$ cat src/rtl/xlat_pkg.sv
// rtl/xlat_pkg.sv - shared state encoding and constants for the ECL->TTL translator arbiter
package xlat_pkg;

  localparam int XLAT_W   = 6;
  localparam int CLRP_CYC = 2;

  typedef enum logic [2:0] {
    IDLE   = 3'd0,
    SETUP  = 3'd1,
    STROBE = 3'd2,
    SETTLE = 3'd3,
    DONE   = 3'd4,
    CLRP   = 3'd5
  } xlat_state_e;

endpackage

$ cat src/rtl/rr_arbiter.sv
// rtl/rr_arbiter.sv - combinational round-robin pick: first requester at or after ptr
module rr_arbiter #(
  parameter int NREQ  = 4,
  parameter int PTR_W = (NREQ > 1) ? $clog2(NREQ) : 1
) (
  input  logic [NREQ-1:0]  REQ,
  input  logic [PTR_W-1:0] ptr,
  output logic [NREQ-1:0]  pick,
  output logic             any_req
);

  logic found;
  int   idx;

  always_comb begin
    pick  = '0;
    found = 1'b0;
    idx   = 0;
    for (int i = 0; i < NREQ; i++) begin
      idx = int'(ptr) + i;
      if (idx >= NREQ) idx = idx - NREQ;
      if (!found && REQ[idx]) begin
        pick[idx] = 1'b1;
        found     = 1'b1;
      end
    end
  end

  assign any_req = |REQ;

endmodule

$ cat src/rtl/ecl_ttl_xlat_arbiter.sv
// rtl/ecl_ttl_xlat_arbiter.sv - shares one registered ECL->TTL latch among NREQ requesters
// Optional XQ readback compare is built when XLAT_READBACK_EN is defined.
module ecl_ttl_xlat_arbiter
  import xlat_pkg::*;
#(
  parameter int NREQ       = 4,
  parameter int SETUP_CYC  = 1,
  parameter int STROBE_CYC = 2,
  parameter int SETTLE_CYC = 2,
  parameter int CNT_W      = 4
) (
  input  logic                   CLK,
  input  logic                   MR,
  input  logic [NREQ-1:0]        REQ,
  input  logic [XLAT_W*NREQ-1:0] DATA,
  input  logic                   CLR,
  output logic [NREQ-1:0]        ACK,
  output logic [NREQ-1:0]        GNT,
  output logic                   BUSY,
  output logic [XLAT_W-1:0]      XD,
  output logic                   XCLK,
  output logic                   XMR
`ifdef XLAT_READBACK_EN
  ,
  input  logic [XLAT_W-1:0]      XQ,
  output logic                   RB_ERR,
  output logic [7:0]             RB_CNT
`endif
);

  localparam int PTR_W = (NREQ > 1) ? $clog2(NREQ) : 1;

  xlat_state_e       state;
  logic [CNT_W-1:0]  cnt;
  logic [PTR_W-1:0]  ptr;
  logic [PTR_W-1:0]  gnt_idx;
  logic              clr_pend;

  logic [NREQ-1:0]   pick;
  logic              any_req;
  logic [PTR_W-1:0]  pick_idx;
  logic [XLAT_W-1:0] pick_data;
  logic [PTR_W-1:0]  ptr_next;

  rr_arbiter #(
    .NREQ  (NREQ),
    .PTR_W (PTR_W)
  ) u_rr (
    .REQ     (REQ),
    .ptr     (ptr),
    .pick    (pick),
    .any_req (any_req)
  );

  always_comb begin
    pick_idx  = '0;
    pick_data = '0;
    for (int i = 0; i < NREQ; i++) begin
      if (pick[i]) begin
        pick_idx  = PTR_W'(i);
        pick_data = DATA[XLAT_W*i +: XLAT_W];
      end
    end
  end

  assign ptr_next = (gnt_idx == PTR_W'(NREQ - 1)) ? '0 : gnt_idx + 1'b1;

  always_ff @(posedge CLK) begin
    if (MR) begin
      state    <= IDLE;
      cnt      <= '0;
      ptr      <= '0;
      gnt_idx  <= '0;
      clr_pend <= 1'b0;
      GNT      <= '0;
      ACK      <= '0;
      BUSY     <= 1'b0;
      XD       <= '0;
      XCLK     <= 1'b0;
      XMR      <= 1'b1;
    end else begin
      ACK <= '0;
      // A clear request arriving mid-transaction waits for the next IDLE.
      if (CLR && state != IDLE) clr_pend <= 1'b1;
      case (state)
        IDLE: begin
          XMR <= 1'b0;
          if (CLR || clr_pend) begin
            state    <= CLRP;
            cnt      <= CNT_W'(CLRP_CYC - 1);
            XMR      <= 1'b1;
            BUSY     <= 1'b1;
            clr_pend <= 1'b0;
          end else if (any_req) begin
            state   <= SETUP;
            cnt     <= CNT_W'(SETUP_CYC - 1);
            GNT     <= pick;
            gnt_idx <= pick_idx;
            XD      <= pick_data;
            BUSY    <= 1'b1;
          end
        end
        SETUP: begin
          if (cnt == '0) begin
            state <= STROBE;
            cnt   <= CNT_W'(STROBE_CYC - 1);
            XCLK  <= 1'b1;
          end else begin
            cnt <= cnt - 1'b1;
          end
        end
        STROBE: begin
          if (cnt == '0) begin
            state <= SETTLE;
            cnt   <= CNT_W'(SETTLE_CYC - 1);
            XCLK  <= 1'b0;
          end else begin
            cnt <= cnt - 1'b1;
          end
        end
        SETTLE: begin
          if (cnt == '0) begin
            state <= DONE;
            ACK   <= GNT;
          end else begin
            cnt <= cnt - 1'b1;
          end
        end
        DONE: begin
          state <= IDLE;
          GNT   <= '0;
          BUSY  <= 1'b0;
          ptr   <= ptr_next;
        end
        CLRP: begin
          if (cnt == '0) begin
            state <= IDLE;
            XMR   <= 1'b0;
            BUSY  <= 1'b0;
          end else begin
            cnt <= cnt - 1'b1;
          end
        end
        default: begin
          state <= IDLE;
          GNT   <= '0;
          BUSY  <= 1'b0;
          XCLK  <= 1'b0;
        end
      endcase
    end
  end

`ifdef XLAT_READBACK_EN
  logic clr_chk;

  // XQ must follow XD by DONE, and must read zero on the first IDLE after a clear pulse.
  always_ff @(posedge CLK) begin
    if (MR) begin
      RB_ERR  <= 1'b0;
      RB_CNT  <= '0;
      clr_chk <= 1'b0;
    end else begin
      clr_chk <= (state == CLRP) && (cnt == '0);
      if ((state == DONE && XQ != XD) || (state == IDLE && clr_chk && XQ != '0)) begin
        RB_ERR <= 1'b1;
        if (RB_CNT != 8'hFF) RB_CNT <= RB_CNT + 8'd1;
      end
    end
  end
`endif

endmodule

$ cat config.mk
export PLATFORM = asap7
export DESIGN_NAME = ecl_ttl_xlat_arbiter
export DESIGN_NICKNAME = d
export VERILOG_FILES = /design/src/rtl/xlat_pkg.sv /design/src/rtl/rr_arbiter.sv /design/src/rtl/ecl_ttl_xlat_arbiter.sv
export SDC_FILE = /design/constraint.sdc
export NUM_CORES = 1
export LEC_CHECK = 0
export ABC_AREA = 1
export BUFFER_PORTS_ARGS = -buffer_cell BUFx2_ASAP7_75t_R
export CORE_ASPECT_RATIO = 1.75
export CORE_MARGIN = 1.5
export CORE_UTILIZATION = 40
export CORNER = BC
export DETAILED_ROUTE_END_ITERATION = 6
export HOLD_SLACK_MARGIN = 5.0
export PLACE_DENSITY = 0.6
export SLEW_MARGIN = 20
export SYNTH_ARGS = -nofsm -noshare
export SYNTH_HDL_FRONTEND = slang
export SYNTH_HIERARCHICAL = 1
export SYNTH_MINIMUM_KEEP_SIZE = 0
export SYNTH_SLANG_ARGS = --single-unit
export TNS_END_PERCENT = 100
$ cat constraint.sdc
# times in ps, capacitances in fF
create_clock -name CLK -period 255 [get_ports CLK]
set_input_delay 63.75 -clock CLK [delete_from_list [all_inputs] [get_ports CLK]]
set_output_delay 63.75 -clock CLK [all_outputs]
set_load 0.5 [all_outputs]
==> results.py, run 1 <==
metrics = {
    "hold_path": {
        "min_to": "XMR",
        "hold_class": "flip-flop to flip-flop",
        "worst_hold_startpoint": "XMR",
        "hold_depth": 2,
    },
    "worst_setup_path": {
        "critPathMaxFanout": 7,
        "r2r-end": "XD[5]",
        "critPathCaptureType": "flip-flop",
        "r2r_cells": 14,
        "r2r_slack_ps": 5,
        "critPathKind": "flip-flop to flip-flop",
        "critPathArrivalTime_ps": 280,
        "crit_required_ps": 285,
        "cp-start-kind": "flip-flop",
        "r2r-start": "ptr[0]",
    },
    "timing": {
        "timing.hold.ws_ps": 44.05,
        "skew_ps": 1.811,
        "hold_viol": 0,
        "max-slew-margin-rel_pct": 77.58,
        "setup_viol": 0,
        "rsz0062_at_grt": "yes",
        "min_period_ps": 249.6,
        "tightest_slew_ps": 71.75,
        "max_freq_ghz": 4.007,
        "setup_slack_ps": 5.436,
        "fin_crit_sh_pct": 97.87,
        "fin_setup_tns_ps": 0,
        "finalMaxSlewViolations": 0,
    },
    "cts": {
        "cts_buffers": 5,
        "numClockSinks": 29,
        "h-tree-depth": 2,
        "cts_root_buffer": "BUFx4",
        "cts_tree": "done",
        "cts_max_path_buffers": 2,
        "clock_latency_ps": 40,
        "path_clk_slew_ps": 14,
        "cts_hold_buf": 0,
    },
    "yosys": {
        "synth_seq_cells": 29,
        "ys_seq_area_share_pct": 22.96,
        "postSynthCellCount": 312,
        "syn_avg_cell_area_sq_um": 0.1180,
        "synth_area_leader_cell": "DFFHQNx1",
        "yosys.cell_types.count": 32,
        "syn_area_sq_um": 36.83,
        "yosys-top-cells-area": "DFFHQNx1 (23%), NAND2x1 (12%), AOI21x1 (10%), NOR2x1 (6.7%), OAI21x1 (6.0%)",
        "synth_nets": 343,
        "synth_top_area_share_pct": 22.96,
        "yosys_warnings": 33,
    },
    "placement": {
        "place_area_sq_um": 44.05,
        "hpwlAfterDp_um": 615.1,
        "dp_cells": 469,
        "gp_congestion": 0.5278,
        "pre_cts_ws_ps": -22.10,
        "numPortBuffers": 47,
    },
    "power_and_ir_drop": {
        "power.leakage_nw": 29.25,
        "total_power_mw": 1.576,
        "power_density_mw_per_mm2": 34350,
        "irDropWorstVdd_v": 0.005588,
    },
    "detailed_routing": {
        "drt_iter0_drc": 27,
        "antenna_left": 0,
        "vias": 2607,
        "wl_per_cell_um": 1.442,
        "viasPerCell": 5.409,
        "wl_um": 695,
        "drtPass1Iterations": 2,
        "drc": 0,
    },
    "layout": {
        "drive_gt1_share_pct": 36.92,
        "fin_util_pct": 51.05,
        "final_cells": 482,
        "syn_to_final_growth_pct": 24.58,
        "layout.nets": 420,
        "n_antenna_cell": 0,
        "stdcell_area_sq_um": 45.88,
    },
    "grt": {
        "grt-ovfl-total": 0,
        "grt_max_degree": 17,
        "grt_pass1_vias": 2727,
        "m2_usage_pct": 8.983,
        "globalRoutem3Util_pct": 13.33,
        "gr-usage-m4_pct": 1.325,
        "grt_busiest_layer": "M3",
        "grt_pass1_wl_um": 1149,
        "track_usage_pct": 5.582,
    },
    "job": {
        "maxCapViolations": 0,
    },
    "floorplan": {
        "die_w_um": 10.25,
        "pin_count": 48,
        "die-area_sq_um": 160.9,
        "start_util_pct": 40.98,
        "rows": 46,
        "die_h_um": 15.69,
        "core_area_sq_um": 89.87,
    },
    "outcome": {
        "status": "finished, final reports clean",
    },
}
[synthesized netlist by cell type]
cell type,instances
INVx1,50
NAND2x1,50
AOI21x1,33
DFFHQNx1,29
NOR2x1,28
OAI21x1,19
AO21x1,15
NAND2x2,11
NAND3x1,9
AND2x2,7
NOR3x1,7
NOR2x2,6
OA21x2,6
OAI22x1,6
AND4x1,4
BUFx12f,4
BUFx3,3
INVx2,3
XOR2x2,3
BUFx2,2
BUFx6f,2
INVx3,2
OR2x2,2
OR4x1,2
XNOR2x2,2
AND2x4,1
AND3x1,1
AND3x2,1
INVx8,1
NAND3x2,1
NOR3x2,1
OA211x2,1
[timing repair]
action,4_1_cts,5_1_grt
resized for setup,5,6
setup buffers,0,5
gates cloned,0,0
hold endpoints to repair,0,0
setup endpoints to repair,9,8
pin swaps,1,17
[power by group]
| group | internal (mW) | switching (mW) | leakage (nW) |
|---|---|---|---|
| Combinational | 0.443 | 0.640 | 23.7 |
| Clock | 0.104 | 0.0617 | 0.881 |
| Sequential | 0.272 | 0.0554 | 4.70 |
| Total | 0.819 | 0.757 | 29.2 |
[worst max-delay path, stage by stage, from the launching register on]
cell      delay [ps]
DFFHQNx1          38
INVx2             16
BUFx3             17
XNOR2x2           28
NOR2x1            12
OAI21x1           17
NOR3x1            14
NOR2x1             9
NAND2x1           12
INVx2             13
NOR2x2            19
NAND2x1           10
AOI21x1           11
NOR2x1            11
AOI21x1            9
[worst max path at each step]
stage,startpoint,endpoint,slack [ps],cells past startpoint
2_1_floorplan,ptr[0],XD[0],0.2,16
3_3_place_gp,REQ[2],XD[5],-22,15
3_5_place_dp,REQ[2],XD[3],-22,14
4_1_cts,ptr[0],XD[5],1,14
5_1_grt,ptr[0],XD[4],-8,13
6_report,ptr[0],XD[5],5,14
[state kept, by name (all words and copies together), names as in the netlist, 2 cells and up]
| name | cells |
|---|---|
| ACK | 4 |
| GNT | 4 |
| XD | 6 |
| cnt | 4 |
| gnt_idx | 2 |
| ptr | 2 |
| state | 3 |
[layout by cell type (no fill, tap or decap), drive strengths merged]
cell type	netlist	final
NOR2	34	34
NAND3	10	10
OR4	2	2
AO21	15	15
AND4	4	4
DFFHQN	29	29
AND2	8	8
OAI21	19	19
INV	56	56
NAND2	61	61
AND3	2	2
OA21	6	6
NOR3	8	8
OAI22	6	6
OA211	1	1
OR2	2	2
AOI21	33	33
BUF	11	89
XOR2	3	3
XNOR2	2	2
[metal layers]
layer / wire length (um) / vias up
M7: 0 / -
M6: 0 / 0
M5: 51 / 2
M4: 37 / 36
M3: 396 / 80
M2: 210 / 1351
M1: - / 1138
[final cells by class]
cell class	count	area, sq um
multi-input cells	216	24.28
fillers	538	43.99
clock buffers	8	1.050
flip-flops and latches	29	8.456
repair buffers	81	6.692
inverters	56	2.726
well taps	92	2.683
[logic make-up (layout without fill, tap and decap cells)]
group           Yosys count  count (layout)  share of synthesized area (%)
xor+xnor                  5               5                          2.177
compound gates           80              80                          24.39
simple gates            131             131                          38.52
flops                    29              29                          22.96
buf+inv                  67             145                          11.96
(Power assumes the default switching activity.)
==> run 2: changes to the inputs <==
--- a/config.mk
+++ b/config.mk
@@ -12,6 +12,7 @@
 export CORE_UTILIZATION = 40
 export CORNER = BC
 export DETAILED_ROUTE_END_ITERATION = 6
+export GPL_TIMING_DRIVEN = 0
 export HOLD_SLACK_MARGIN = 5.0
 export PLACE_DENSITY = 0.6
 export SLEW_MARGIN = 20
==> run 2 against run 1 <==
The flow now finishes with violations (setup timing); cell count decreased by 2.3%; core utilization increased by 0.081 points; clock skew increased by 0.19 ps; sequential share of layout area about the same; global-route usage about the same; register-to-register slack got worse by 7 ps; die area unchanged; cell area increased by 0.16%; routed wire length increased by 0.58%; via count decreased by 2.3%; critical endpoint is now XD[4]; largest power group unchanged.
==> results.py, run 2 (same netlist as run 1, synthesis figures left out) <==
metrics = {
    "outcome": {
        "status": "finished, violations left",
        "violations": "setup timing",
    },
    "worst_setup_path": {
        "r2r-end": "XD[4]",
        "critPathMaxFanout": 8,
        "r2r_cells": 16,
        "cp-start-kind": "flip-flop",
        "critPathCaptureType": "flip-flop",
        "critPathArrivalTime_ps": 289,
        "r2r_slack_ps": -2,
        "critPathKind": "flip-flop to flip-flop",
        "crit_required_ps": 287,
        "r2r-start": "ptr[0]",
    },
    "power_and_ir_drop": {
        "total_power_mw": 1.667,
        "power_density_mw_per_mm2": 36280,
        "pwr-share-clk_pct": 13.1,
        "power_frac_seq_pct": 18.5,
        "p_switching_mw": 0.7700,
        "p_sw_share_pct": 46.18,
        "power.leakage_nw": 29.48,
        "p_int_mw": 0.8975,
        "irDropWorstVdd_v": 0.006272,
        "power_frac_comb_pct": 68.4,
    },
    "layout": {
        "drive_gt1_share_pct": 34.56,
        "fin_util_pct": 51.14,
        "layout_common_cells": "NAND2x1 (50), BUFx2 (49), INVx1 (48)",
        "n_antenna_cell": 0,
        "syn_to_final_growth_pct": 24.78,
        "largest_reg_flops": 6,
        "layout.nets": 409,
        "regMostFlops": "XD",
        "mostFrequentLayoutCell": "NAND2x1",
    },
    "timing": {
        "setup_slack_ps": -2.016,
        "fin_setup_tns_ps": -7.890,
        "timing.hold.ws_ps": 43.80,
        "min_period_ps": 257.0,
        "fin_crit_sh_pct": 100.8,
        "tightest_slew_ps": 75.32,
        "rsz0062_at_grt": "yes",
        "skew_ps": 1.997,
        "max-slew-margin-rel_pct": 76.46,
        "max_freq_ghz": 3.891,
        "finalMaxSlewViolations": 0,
        "hold_viol": 0,
        "setup_viol": 6,
    },
    "detailed_routing": {
        "drc": 0,
        "drtPass1Iterations": 2,
        "wl_um": 699,
        "antenna_left": 0,
        "wl_per_cell_um": 1.484,
        "viasPerCell": 5.410,
        "vias": 2548,
        "drt_iter0_drc": 10,
    },
    "placement": {
        "pre_cts_ws_ps": -30.15,
        "gp_congestion": 0.5545,
        "hpwlAfterDp_um": 601.9,
        "numPortBuffers": 47,
    },
    "cts": {
        "cts_buffers": 5,
        "cts_tree": "done",
        "cts_root_buffer": "BUFx4",
        "path_clk_slew_ps": 16,
        "clock_latency_ps": 41,
        "numClockSinks": 29,
        "cts_hold_buf": 0,
        "h-tree-depth": 2,
        "cts_max_path_buffers": 2,
    },
    "hold_path": {
        "hold_depth": 2,
        "min_to": "XMR",
        "hold_class": "flip-flop to flip-flop",
        "worst_hold_startpoint": "XMR",
    },
    "grt": {
        "track_usage_pct": 5.570,
        "grt_pass1_vias": 2599,
        "grt_max_degree": 11,
        "grt_pass1_wl_um": 1142,
        "grt-ovfl-total": 0,
    },
    "floorplan": {
        "core_area_sq_um": 89.87,
        "start_util_pct": 40.98,
        "die_h_um": 15.69,
        "pin_count": 48,
        "die-area_sq_um": 160.9,
        "die_w_um": 10.25,
        "rows": 46,
    },
    "job": {
        "maxCapViolations": 0,
    },
}
run 2: cell count changes in the layout (fill, tap and decap cells not counted):
cell     change
BUFx3       -19
BUFx4f       +1
BUFx2        +1
BUFx12f      +4
NAND2x2      -1
BUFx6f       +1
BUFx24       +1
NAND2x1      +1
INVx3        -1
INVx1        +1
run 2: worst max-delay path by stage:
stage               startpoint    end  depth (start not counted)
floorplan               ptr[0]  XD[0]                         16
global placement        REQ[2]  XD[3]                         15
detailed placement      REQ[2]  XD[3]                         15
CTS                     ptr[0]  XD[3]                         16
global route            ptr[0]  XD[4]                         16
finish                  ptr[0]  XD[4]                         16
run 2: repair_timing:
action                     in CTS  in global routing
pin swaps                       9                 14
setup endpoints to repair       7                  8
resized for setup               3                  1
setup buffers                   7                  5
run 2: layout make-up:
type                       count  area (sq um)
tap                           92         2.683
sequential                    29         8.456
timing repair buffer          59         4.564
clock buffer                   8         1.414
inverter                      56         2.697
buffer                        11         1.925
fill                         521         43.92
multi-input combinational    216         24.22
run 2: through the flow:
stage / std cells / cell area [sq um]
CTS: 466 / 45.43
global placement: 451 / 43.32
global route: 471 / 45.96
detailed placement: 451 / 43.32
floorplan: 312 / 37.21
finish: 471 / 45.96
run 2: power by group through the flow:
stage / Clock [mW] / Combinational [mW] / Sequential (mW)
after floorplan: 0 / 0.960 / 0.312
after global placement: 0 / 1.07 / 0.315
after detailed placement: 0 / 1.08 / 0.315
after CTS: 0.220 / 1.12 / 0.309
after global routing: 0.226 / 1.19 / 0.311
final: 0.218 / 1.14 / 0.308
run 2: routing by layer:
metal | global-route usage, % | share of wire, % | routed length [um] | vias to the layer above
M7 | 0 | 0 | 0 | -
M4 | 0.9351 | 4.3 | 30 | 41
M1 | - | - | - | 1116
M6 | 0 | 0 | 0 | 0
M2 | 9.456 | 32 | 223 | 1321
M3 | 12.90 | 56 | 388 | 70
M5 | 3.311 | 8.0 | 56 | 0
run 2: critical path, cell delays in order (launching register included):
cell	delay, ps
DFFHQNx1	37
INVx1	10
BUFx6f	17
BUFx12f	16
NAND2x2	10
OAI21x1	13
NOR2x1	14
OAI21x1	18
NOR3x1	13
NOR2x1	12
NAND2x1	11
BUFx6f	15
BUFx3	19
NAND2x1	9
AOI21x1	10
NOR2x1	11
AOI21x1	9
